$ cat src/rtl/timer_device_pkg.sv
// Shared constants for the countdown timer: register offsets, CTRL bit fields,
// FSM encoding and the base address the bridge decodes for this device.
package timer_device_pkg;

   localparam logic [31:0] TIMER_BASE = 32'h1000_0000;

   // Word offsets as seen on addr[3:2]
   localparam logic [1:0] TIMER_CTRL   = 2'd0;
   localparam logic [1:0] TIMER_PRESET = 2'd1;
   localparam logic [1:0] TIMER_COUNT  = 2'd2;
   localparam logic [1:0] TIMER_RSVD   = 2'd3;

   localparam int CTRL_EN      = 0;
   localparam int CTRL_MODE_LO = 1;
   localparam int CTRL_MODE_HI = 2;
   localparam int CTRL_IM      = 3;

   localparam logic [1:0] MODE_ONESHOT  = 2'b00;
   localparam logic [1:0] MODE_PERIODIC = 2'b01;

   typedef enum logic [1:0] {
      IDLE = 2'd0,
      LOAD = 2'd1,
      CNT  = 2'd2,
      INT  = 2'd3
   } timerState_t;

   // Field order matches the CTRL bit positions above, MSB first
   typedef struct packed {
      logic       im;
      logic [1:0] mode;
      logic       en;
   } ctrlReg_t;

endpackage

$ cat src/rtl/timer_device.sv
// Memory-mapped countdown timer (CTRL/PRESET/COUNT) with one-shot and periodic
// modes and a level interrupt request gated by CTRL.IM.
module timer_device
   import timer_device_pkg::*;
#(
   parameter logic [31:0] RESET_PRESET = 32'h0000_0000
) (
   input  logic        clk,
   input  logic        reset,
   input  logic [31:0] addr,
   input  logic        we,
   input  logic [3:0]  be,
   input  logic [31:0] wd,
   output logic [31:0] rd,
   output logic        irq
);

   timerState_t state, stateNext;
   ctrlReg_t    ctrl, ctrlNext;
   logic [31:0] preset, presetNext;
   logic [31:0] count, countNext;
   logic        irqFlag, irqFlagNext;
   logic        setFlag;
   logic        wrCtrl, wrPreset;
   logic [1:0]  regSel;
   logic        unusedAddrBits;

   assign regSel         = addr[3:2];
   assign unusedAddrBits = ^{addr[31:4], addr[1:0]};
   assign wrCtrl         = we && (regSel == TIMER_CTRL);
   assign wrPreset       = we && (regSel == TIMER_PRESET);

   function automatic logic [31:0] mergeBytes(input logic [31:0] oldVal,
                                              input logic [31:0] newVal,
                                              input logic [3:0]  laneEn);
      logic [31:0] merged;
      merged = oldVal;
      for (int i = 0; i < 4; i++) begin
         if (laneEn[i]) merged[8*i +: 8] = newVal[8*i +: 8];
      end
      return merged;
   endfunction

   always_comb begin
      // NOTE: every output of this block is given a default first so no path leaves it unassigned (no latch).
      stateNext   = state;
      ctrlNext    = ctrl;
      presetNext  = preset;
      countNext   = count;
      irqFlagNext = irqFlag;
      setFlag     = 1'b0;

      case (state)
         IDLE: begin
            if (ctrl.en) stateNext = LOAD;
         end
         LOAD: begin
            countNext = preset;
            stateNext = CNT;
         end
         CNT: begin
            if (!ctrl.en) begin
               stateNext = IDLE;
            end else if (count == 32'd0) begin
               stateNext = INT;
               setFlag   = 1'b1;
            end else begin
               countNext = count - 32'd1;
            end
         end
         INT: begin
            if (ctrl.mode == MODE_PERIODIC) begin
               irqFlagNext = 1'b0;
               stateNext   = LOAD;
            end else begin
               // Reserved modes (1x) behave as one-shot
               ctrlNext.en = 1'b0;
               stateNext   = IDLE;
            end
         end
         default: stateNext = IDLE;
      endcase

      // Bus writes are applied after the FSM so a CTRL write overrides the EN clear
      if (wrCtrl && be[0]) ctrlNext = ctrlReg_t'(wd[3:0]);
      if (wrPreset) presetNext = mergeBytes(preset, wd, be);
      if (wrCtrl || wrPreset) irqFlagNext = 1'b0;
      if (setFlag) irqFlagNext = 1'b1;
   end

   always_ff @(posedge clk or posedge reset) begin
      if (reset) begin
         state   <= IDLE;
         ctrl    <= '0;
         preset  <= RESET_PRESET;
         count   <= '0;
         irqFlag <= 1'b0;
      end else begin
         // NOTE: sequential state uses non-blocking assignments so every register samples pre-edge values.
         state   <= stateNext;
         ctrl    <= ctrlNext;
         preset  <= presetNext;
         count   <= countNext;
         irqFlag <= irqFlagNext;
      end
   end

   always_comb begin
      rd = 32'd0;
      case (regSel)
         TIMER_CTRL:   rd = {28'd0, ctrl};
         TIMER_PRESET: rd = preset;
         TIMER_COUNT:  rd = count;
         TIMER_RSVD:   rd = 32'd0;
         default:      rd = 32'd0;
      endcase
   end

   assign irq = ctrl.im & irqFlag;

endmodule
$ cat config.mk
export PLATFORM = ihp-sg13g2
export DESIGN_NAME = timer_device
export DESIGN_NICKNAME = d
export VERILOG_FILES = /design/src/rtl/timer_device_pkg.sv /design/src/rtl/timer_device.sv
export SDC_FILE = /design/constraint.sdc
export NUM_CORES = 1
export LEC_CHECK = 0
export BUFFER_PORTS_ARGS = -buffer_cell sg13g2_buf_2
export CORE_AREA = 20 20 161 164
export DETAILED_ROUTE_END_ITERATION = 10
export DIE_AREA = 0 0 181 184
export PLACE_DENSITY = 0.58
export SLEW_MARGIN = 20
export SYNTH_ARGS = -nofsm -noshare
export SYNTH_HDL_FRONTEND = slang
export SYNTH_SLANG_ARGS = --single-unit
$ cat constraint.sdc
create_clock -name clk -period 2.8 [get_ports clk]
set_clock_uncertainty 0.1 [all_clocks]
set_input_delay 0.42 -clock clk [delete_from_list [all_inputs] [get_ports clk]]
set_output_delay 0.42 -clock clk [all_outputs]
set_load 0.02 [all_outputs]
==> flow_summary.yaml, run 1 <==
outcome:
  status: "complete, but fails checks"
  violations: "max-fanout violations"
cells_and_area:
  final_util_pct: 46.61
  nFillCells: 1210
  area_growth_pct: 17.84
  regArea_um2: 3478
  drive_gt1_share_pct: 16.56
  antenna_cells: 0
  design_area_um2: 9168
  layout.nets: 668
  multiInputGateArea_um2: 3574
logic_synthesis:
  ys.flop_type: "dfrbpq_1"
  synthTopCellsByArea: "dfrbpq_1, mux2_1, a22oi_1, o21ai_1, a21oi_1"
  syn_area_um2: 7780
  synth.most_common_cell: "dfrbpq_1"
  syn_nets: 575
  synth_cell_types: 28
  yosys_warnings: 1
  synthTopCellsByCount: "dfrbpq_1, o21ai_1, a22oi_1, inv_1, buf_1"
  synthCells: 504
  yosys_register_bits: 71
  synth-seq-area-share_pct: 44.72
  avgSynthCellArea_um2: 15.44
  synth_top_cell_area_share_pct: 44.72
  synth_top_area_cell: "dfrbpq_1"
job:
  max_cap_viol_count: 0
clocking:
  clockBufferDepth: 2
  hold_buffers: 0
  cts_made_buffers: 17
  clock_latency_ns: 0.29
  clock-root-buffer: "buf_8"
  cts_resized: 0
  cts_max_level: 4
  cts_tree: "done"
  cts_sinks: 71
  cts_setup_buffers: 0
  cts.clk_slew.worst_paths_ns: 0.03
routing:
  first_pass_iters: 4
  vias: 3919
  ant_nets: 0
  drc: 0
  viasPerCell: 6.488
  drtIter0Drc: 199
  finalWirelength_um: 16930
  wl_per_cell_um: 28.02
sta:
  fin_setup_tns_ns: 0
  max_freq_mhz: 487.2
  drv_slew: 0
  slew_headroom_pct: 80.34
  drv_fanout: 1
  fin_crit_sh_pct: 73.30
  worst_slack_ns: 0.7475
  hold_viol_final: 0
  rsz0062_at_grt: "false"
  tightest_slew_ns: 0.4929
  setup_viol: 0
  period_needed_ns: 2.052
worst_setup_path:
  cp_cell_sequence: "buf_2, buf_1, nor2b_1, buf_2, buf_2, a22oi_1, inv_1, buf_2"
  required_ns: 2.28
  path_depth: 8
  rrSetupSlack_ns: 0.80
  slowest_stage: "nor2b_1"
  start_kind: "input pin"
  r2r_start: "count[12]$_DFFE_PP0P_"
  critPathKind: "in2out"
  endpoint_kind: "output port"
  crit_top_cell: "buf_2"
  cp_top_family: "buffers and inverters"
  crit_fanout: 8
  arrival_ns: 1.53
  r2r_end: "count[26]$_DFFE_PP0P_"
  cpPeakStageDelay_ns: 0.29
  timing.critical_path.buf_inv: 6
  r2r_cells: 6
die:
  initial_utilization_pct: 39.55
  core-area_um2: 19670
  rows: 37
  die_area_um2: 33300
  die_x_um: 181
  n_tap_cell: 0
  io_pins: 104
  die_h_um: 184
min_path:
  hold_end: "preset[22]$_DFFE_PP0P_"
  hold_path_startpoint: "wd[22]"
  hold_path_class: "in2reg"
  holdPathStages: 3
grt:
  antenna_found_initial: 0
  gr-total-overflow: 0
  grt_pass1_wl_um: 26990
  grt_max_degree: 17
  grt_pass1_vias: 4183
  globalRouteTotalUtil_pct: 7.072
power_and_ir_drop:
  p_total_uw: 4388
  p_per_area_nw_per_um2: 478.7
  ir_drop_mv: 6.264
  leakagePower_uw: 0.7053
place:
  io_buffers: 73
  place_congestion: 0.5311
  pre_cts_ws_ns: 0.7324
  place_area_um2: 8370
  place_hpwl_um: 13070
-- routing by layer --
layer	wire length (um)	track usage [%]	vias up
Metal4	418	0	8
Metal2	8403	16.93	1767
Metal5	36	0	-
Metal1	-	-	2037
Metal3	8067	11.93	107
-- worst reg2reg max path, stage delays in order, from the launching register on --
cell      delay [ns]
dfrbpq_1        0.23
nor3_1          0.29
nand3_1         0.33
or3_1           0.22
o21ai_1         0.40
buf_1           0.23
o21ai_1         0.09
-- power by group --
group          switching, uW  total (uW)  internal (uW)
sequential               237        2090           1850
clock                    358        1220            863
combinational            637        1080            444
-- cell families (layout without fill, tap and decap cells) --
kind of cell           count (synthesis)  in the layout  share of synthesized area [%]
muxes                                 35             35                          8.164
buffers and inverters                 99            199                          9.354
AOI/OAI and AO/OA                    157            157                          20.46
and+or+nand+nor                      142            142                          17.31
DFF                                   71             71                          44.72
-- state kept, by name (all words and copies together) (netlist names) --
signal	count
preset	32
count	32
ctrl	4
irqFlag	1
state	2
-- placed cells by master (no fill, tap or decap), types with 10 or more instances in the layout --
master / synthesis / routed
nand3_1: 14 / 14
buf_1: 36 / 49
and2_1: 14 / 14
nand2_1: 21 / 21
inv_1: 45 / 54
nor3_1: 10 / 10
buf_2: 9 / 79
nand2b_1: 11 / 11
a21oi_1: 30 / 30
o21ai_1: 58 / 58
mux2_1: 35 / 35
nor2_1: 25 / 25
dfrbpq_1: 71 / 71
a22oi_1: 53 / 53
buf_16: 0 / 16
-- worst max-delay path by stage --
stage	startpoint	endpoint	slack, ns
5_1_grt	count[12]$_DFFE_PP0P_	count[26]$_DFFE_PP0P_	0.62
6_report	addr[2]	rd[14]	0.75
3_5_place_dp	addr[2]	rd[15]	0.73
4_1_cts	addr[2]	rd[15]	0.73
3_3_place_gp	addr[2]	rd[16]	0.77
2_1_floorplan	reset	count[0]$_DFFE_PP0P_	0.83
-- final cells by class --
cell class / count / share of cell area, %
Inverter: 45 / 2.672
Sequential cell: 71 / 37.94
Multi-Input combinational cell: 334 / 38.99
Clock buffer: 17 / 8.173
Timing Repair Buffer: 128 / 11.70
Clock inverter: 9 / 0.5343
-- per-stage QoR --
stage               instances  hold WS, ns
global route              604       0.1836
global placement          578       0.2114
floorplan                 504       0.1788
detailed placement        578       0.2228
CTS                       604       0.1721
finish                    604       0.1926
No activity file was read; power rests on OpenSTA's default activity.
==> run 2: changes to the inputs <==
--- a/config.mk
+++ b/config.mk
@@ -5,11 +5,12 @@
 export SDC_FILE = /design/constraint.sdc
 export NUM_CORES = 1
 export LEC_CHECK = 0
+export ABC_AREA = 1
 export BUFFER_PORTS_ARGS = -buffer_cell sg13g2_buf_2
-export CORE_AREA = 20 20 161 164
+export CORE_AREA = 20 20 157 160
 export DETAILED_ROUTE_END_ITERATION = 10
-export DIE_AREA = 0 0 181 184
-export PLACE_DENSITY = 0.58
+export DIE_AREA = 0 0 177 180
+export PLACE_DENSITY = 0.61
 export SLEW_MARGIN = 20
 export SYNTH_ARGS = -nofsm -noshare
 export SYNTH_HDL_FRONTEND = slang
==> constraint.sdc (replaced) <==
create_clock -name clk -period 1.7 [get_ports clk]
set_clock_uncertainty 0.1 [all_clocks]
set_input_delay 0.255 -clock clk [delete_from_list [all_inputs] [get_ports clk]]
set_output_delay 0.255 -clock clk [all_outputs]
set_load 0.02 [all_outputs]
==> flow_summary.yaml, run 2 <==
sta:
  rsz0062_at_grt: "true"
  setup_viol: 14
  period_needed_ns: 1.735
  drv_fanout: 1
  drv_slew: 0
  fin_setup_tns_ns: -0.1274
  slew_headroom_pct: 88.83
  tightest_slew_ns: 0.2800
  hold_viol_final: 0
  max_freq_mhz: 576.3
  fin_crit_sh_pct: 102.1
  worst_slack_ns: -0.03507
routing:
  vias: 3993
  ant_nets: 0
  top_layer: "Metal5"
  wl_per_cell_um: 21.22
  drtIter0Drc: 201
  wl_metal2_um: 8403
  viasPerCell: 5.455
  finalWirelength_um: 15530
  first_pass_iters: 4
  drc: 0
  wl_metal3_um: 6844
  metal4WireLength_um: 269
die:
  die_x_um: 177
  initial_utilization_pct: 39.25
  core-area_um2: 18620
  rows: 36
  io_pins: 104
  die_area_um2: 31860
  die_h_um: 180
  n_tap_cell: 0
logic_synthesis:
  synthCells: 538
  syn_area_um2: 7307
  syn_nets: 609
  ys.flop_type: "dfrbpq_1"
  synthTopCellsByArea: "dfrbpq_1, nand2_1, o21ai_1, nor2_1, inv_1"
  yosys_register_bits: 71
  synth_cell_types: 26
  synth-seq-area-share_pct: 47.61
  synth_top_cell_area_share_pct: 47.61
  synth_top_area_cell: "dfrbpq_1"
  synth.most_common_cell: "nand2_1"
  synthTopCellsByCount: "nand2_1, o21ai_1, inv_1, dfrbpq_1, nor2_1"
  avgSynthCellArea_um2: 13.58
  yosys_warnings: 1
worst_setup_path:
  r2r_cells: 14
  endpoint_kind: "register"
  start_kind: "register"
  crit_fanout: 8
  critPathKind: "reg2reg"
  arrival_ns: 1.84
  required_ns: 1.80
cells_and_area:
  layout.nets: 796
  area_growth_pct: 31.31
  nFillCells: 1105
  antenna_cells: 0
  top_regs: "count (32), preset (32), ctrl (4)"
  design_area_um2: 9595
  final_cell_mix: "nand2_1, buf_2, inv_1"
  drive_gt1_share_pct: 18.44
  layout_commonest_cell: "nand2_1"
clocking:
  clock-root-buffer: "buf_4"
  cts_sinks: 71
  cts_max_level: 4
  clockBufferDepth: 2
  cts.clk_slew.worst_paths_ns: 0.03
  cts_made_buffers: 17
  clock_latency_ns: 0.34
  cts_tree: "done"
min_path:
  holdPathStages: 3
  hold_path_class: "in2reg"
place:
  pre_cts_ws_ns: -0.06017
  place_area_um2: 8477
  place_congestion: 0.5170
  place_hpwl_um: 12340
  io_buffers: 73
power_and_ir_drop:
  leakagePower_uw: 0.6213
  p_total_uw: 6482
  ir_drop_mv: 20.40
  p_per_area_nw_per_um2: 675.5
grt:
  gr-total-overflow: 0
  antenna_found_initial: 0
  grt_pass1_wl_um: 24850
  globalRouteTotalUtil_pct: 6.765
  grt_max_degree: 17
  grt_pass1_vias: 4072
outcome:
  status: "complete, but fails checks"
  violations: "max-fanout violations, negative setup slack"
job:
  max_cap_viol_count: 0
[run 2: cell count changes after synthesis, sizes merged, moves of 6 or more]
cell | before | now
a21oi | 30 | 40
a221oi | 8 | 0
a22oi | 53 | 12
and2 | 14 | 1
and3 | 7 | 0
buf | 54 | 27
inv | 45 | 74
mux2 | 35 | 10
nand2 | 21 | 122
nand2b | 11 | 1
nor2 | 25 | 58
nor4 | 9 | 3
o21ai | 58 | 75
[run 2: area by class of cell]
cell class | count | area [um^2] | area share (%)
Clock buffer | 17 | 391.9 | 4.085
Inverter | 74 | 410.1 | 4.274
Clock inverter | 9 | 48.99 | 0.5106
Sequential cell | 71 | 3482 | 36.29
Multi-Input combinational cell | 366 | 3219 | 33.55
Timing Repair Buffer | 195 | 2043 | 21.29
[run 2: cells by family (layout without fill, tap and decap cells)]
kind of cell | count (synthesis) | after routing | synth area share, %
buf+inv | 101 | 295 | 8.915
mux | 10 | 10 | 2.483
compound gates | 131 | 131 | 16.76
xor+xnor | 3 | 3 | 0.5960
flops | 71 | 71 | 47.61
simple gates | 222 | 222 | 23.64
[run 2: stage by stage]
| step | hold WS, ns | instances | utilization (%) |
|---|---|---|---|
| floorplan | 0.1700 | 538 | - |
| global placement | 0.1853 | 669 | 45.54 |
| detailed placement | 0.1870 | 669 | 45.54 |
| CTS | 0.0002343 | 720 | 50.23 |
| global route | 0.007110 | 732 | 51.54 |
| finish | 0.01238 | 732 | 51.54 |
[run 2: where the power goes]
| part | switching (uW) | internal, uW |
|---|---|---|
| clock network | 464 | 725 |
| logic | 1120 | 906 |
| registers | 254 | 3010 |
| total | 1840 | 4640 |
[run 2: timing repair]
action	CTS	global route
setup buffers	2	6
hold endpoints to repair	23	6
resized for setup	5	17
hold buffers	23	6
pin swaps	0	2
setup endpoints to repair	32	33
cloned	0	0
[run 2: metal layers]
metal | vias to the layer above | track usage [%]
Metal2 | 1737 | 16.97
Metal4 | 4 | 0
Metal1 | 2183 | -
Metal5 | - | 0
Metal3 | 69 | 10.73
[run 2: path summary, 6_finish.rpt]
kind	end	slack [ns]	start
worst max-delay path	count[7]$_DFFE_PP0P_	-0.04	count[0]$_DFFE_PP0P_
worst min-delay path	preset[0]$_DFFE_PP0P_	0.01	wd[0]
worst max register to register	count[7]$_DFFE_PP0P_	-0.04	count[0]$_DFFE_PP0P_
worst min register to register	count[30]$_DFFE_PP0P_	0.19	count[30]$_DFFE_PP0P_
max in group asynchronous	preset[22]$_DFFE_PP0P_	0.96	reset
min in group asynchronous	preset[3]$_DFFE_PP0P_	0.09	reset
[run 2: critical path, cell delays in order, from the launching register on]
cell and delay, ns:
dfrbpq_2 0.19, nor2_2 0.07, nand4_1 0.14, nor3_2 0.11
nand4_1 0.11, buf_4 0.11, nor3_2 0.11, nand2_2 0.08
nor2b_2 0.06, nand3_1 0.09, nand2_1 0.06, nand2_2 0.07
buf_8 0.11, buf_16 0.08, o21ai_1 0.10
==> run 3: changes to the inputs <==
--- a/config.mk
+++ b/config.mk
@@ -7,10 +7,10 @@
 export LEC_CHECK = 0
 export ABC_AREA = 1
 export BUFFER_PORTS_ARGS = -buffer_cell sg13g2_buf_2
-export CORE_AREA = 20 20 157 160
+export CORE_AREA = 20 20 148 151
 export DETAILED_ROUTE_END_ITERATION = 10
-export DIE_AREA = 0 0 177 180
-export PLACE_DENSITY = 0.61
+export DIE_AREA = 0 0 168 171
+export PLACE_DENSITY = 0.66
 export SLEW_MARGIN = 20
 export SYNTH_ARGS = -nofsm -noshare
 export SYNTH_HDL_FRONTEND = slang
==> constraint.sdc (replaced) <==
create_clock -name clk -period 1.9 [get_ports clk]
set_clock_uncertainty 0.1 [all_clocks]
set_input_delay 0.285 -clock clk [delete_from_list [all_inputs] [get_ports clk]]
set_output_delay 0.285 -clock clk [all_outputs]
set_load 0.02 [all_outputs]
==> flow_summary.yaml, run 3 (synthesis results as in run 2) <==
outcome:
  status: "complete, but fails checks"
  violations: "max-fanout violations"
clocking:
  clock-root-buffer: "buf_4"
  cts_max_level: 4
  cts_tree: "done"
  clockBufferDepth: 2
  cts_made_buffers: 17
  cts_sinks: 71
  clock_latency_ns: 0.34
  cts.clk_slew.worst_paths_ns: 0.03
min_path:
  hold_path_class: "in2reg"
die:
  die_area_um2: 28730
  initial_utilization_pct: 45.88
  io_pins: 104
  rows: 33
  core-area_um2: 15930
  n_tap_cell: 0
  die_x_um: 168
  die_h_um: 171
cells_and_area:
  final_util_pct: 55.97
  antenna_cells: 0
  final_cell_mix: "nand2_1, buf_2, inv_1"
  nFillCells: 938
  drive_gt1_share_pct: 18.20
  top_regs: "count (32), preset (32), ctrl (4)"
  layout_commonest_cell: "nand2_1"
  layout.nets: 751
  area_growth_pct: 22.00
  design_area_um2: 8914
sta:
  drv_slew: 0
  drv_fanout: 1
  rsz0062_at_grt: "true"
  period_needed_ns: 1.835
  fin_crit_sh_pct: 96.56
  slew_headroom_pct: 87.88
  hold_viol_final: 0
  max_freq_mhz: 545.1
  setup_viol: 0
  worst_slack_ns: 0.06539
  tightest_slew_ns: 0.3039
worst_setup_path:
  endpoint_kind: "register"
  cp_top_family: "simple AND/OR/NAND/NOR gates"
  arrival_ns: 1.95
  slowest_stage: "dfrbpq_2"
  start_kind: "register"
  crit_fanout: 8
  timing.critical_path.buf_inv: 3
  cpPeakStageDelay_ns: 0.19
  critPathKind: "reg2reg"
  cp_cell_sequence: "nor2_2, nand4_1, nor3_2, nand4_1, buf_2, nor3_2, nand2_2, nor2b_2, nand3_1, nand2_1, nand2_2, buf_8, buf_1, nor2_1, a21oi_1"
  required_ns: 2.02
grt:
  globalRouteTotalUtil_pct: 7.203
  grt_max_degree: 17
  grt_pass1_wl_um: 23790
  antenna_found_initial: 0
  grt_pass1_vias: 3925
  gr-total-overflow: 0
power_and_ir_drop:
  leakagePower_uw: 0.4822
  p_total_uw: 5664
  p_per_area_nw_per_um2: 635.4
  ir_drop_mv: 9.232
place:
  place_congestion: 0.5244
  place_hpwl_um: 11770
  pre_cts_ws_ns: 0.02303
  place_area_um2: 8237
  io_buffers: 73
routing:
  ant_nets: 0
  first_pass_iters: 4
  drtIter0Drc: 170
  viasPerCell: 5.582
  finalWirelength_um: 15000
  wl_per_cell_um: 21.83
  vias: 3835
  drc: 0
job:
  max_cap_viol_count: 0
[run 3: worst reg2reg max path: stages (launching register included)]
cell      delay [ns]
dfrbpq_2        0.19
nor2_2          0.07
nand4_1         0.18
nor3_2          0.13
nand4_1         0.11
buf_2           0.11
nor3_2          0.13
nand2_2         0.08
nor2b_2         0.08
nand3_1         0.11
nand2_1         0.06
nand2_2         0.07
buf_8           0.11
buf_1           0.08
nor2_1          0.06
a21oi_1         0.04
[run 3: timing repair]
item	4_1_cts	5_1_grt
resized for setup	0	18
hold buffers	0	2
setup endpoints to repair	0	31
hold endpoints to repair	0	2
setup buffers	0	14
[run 3: report_power, final]
| group | internal (uW) | switching (uW) |
|---|---|---|
| Combinational | 709 | 969 |
| Sequential | 2690 | 222 |
| Clock | 649 | 423 |
[run 3: worst paths after layout]
path / startpoint / to / slack [ns] / depth (start not counted)
worst max register to register: count[1]$_DFFE_PP0P_ / count[16]$_DFFE_PP0P_ / 0.07 / 15
worst max-delay path: count[1]$_DFFE_PP0P_ / count[16]$_DFFE_PP0P_ / 0.07 / 15
min in group asynchronous: reset / preset[4]$_DFFE_PP0P_ / 0.23 / 2
worst min-delay path: wd[8] / preset[8]$_DFFE_PP0P_ / 0.02 / 3
worst min register to register: count[30]$_DFFE_PP0P_ / count[30]$_DFFE_PP0P_ / 0.19 / 2
max in group asynchronous: reset / count[23]$_DFFE_PP0P_ / 1.08 / 4
[run 3: area by class of cell]
| cell class | count | area, um^2 | share of cell area (%) |
|---|---|---|---|
| flip-flops and latches | 71 | 3480 | 39.04 |
| multi-input cells | 366 | 3184 | 35.72 |
| repair buffers | 150 | 1401 | 15.71 |
| inverters | 74 | 408.2 | 4.580 |
| clock buffers | 17 | 391.9 | 4.396 |
| clock inverters | 9 | 48.99 | 0.5496 |
[run 3: per-layer routing]
| layer | global-route usage, % | vias to the layer above | routed length (um) |
|---|---|---|---|
| Metal3 | 11.71 | 50 | 6844 |
| Metal5 | 0 | - | 0 |
| Metal4 | 0 | 0 | 224 |
| Metal2 | 17.88 | 1700 | 7929 |
| Metal1 | - | 2085 | - |
[run 3: metrics by stage]
step,hold WS [ns],std cells,setup TNS (ns)
2_1_floorplan,0.1703,538,0
3_3_place_gp,0.1853,646,0
3_5_place_dp,0.1882,646,0
4_1_cts,0.01174,672,0
5_1_grt,0.001147,687,-2.647
6_report,0.02082,687,0
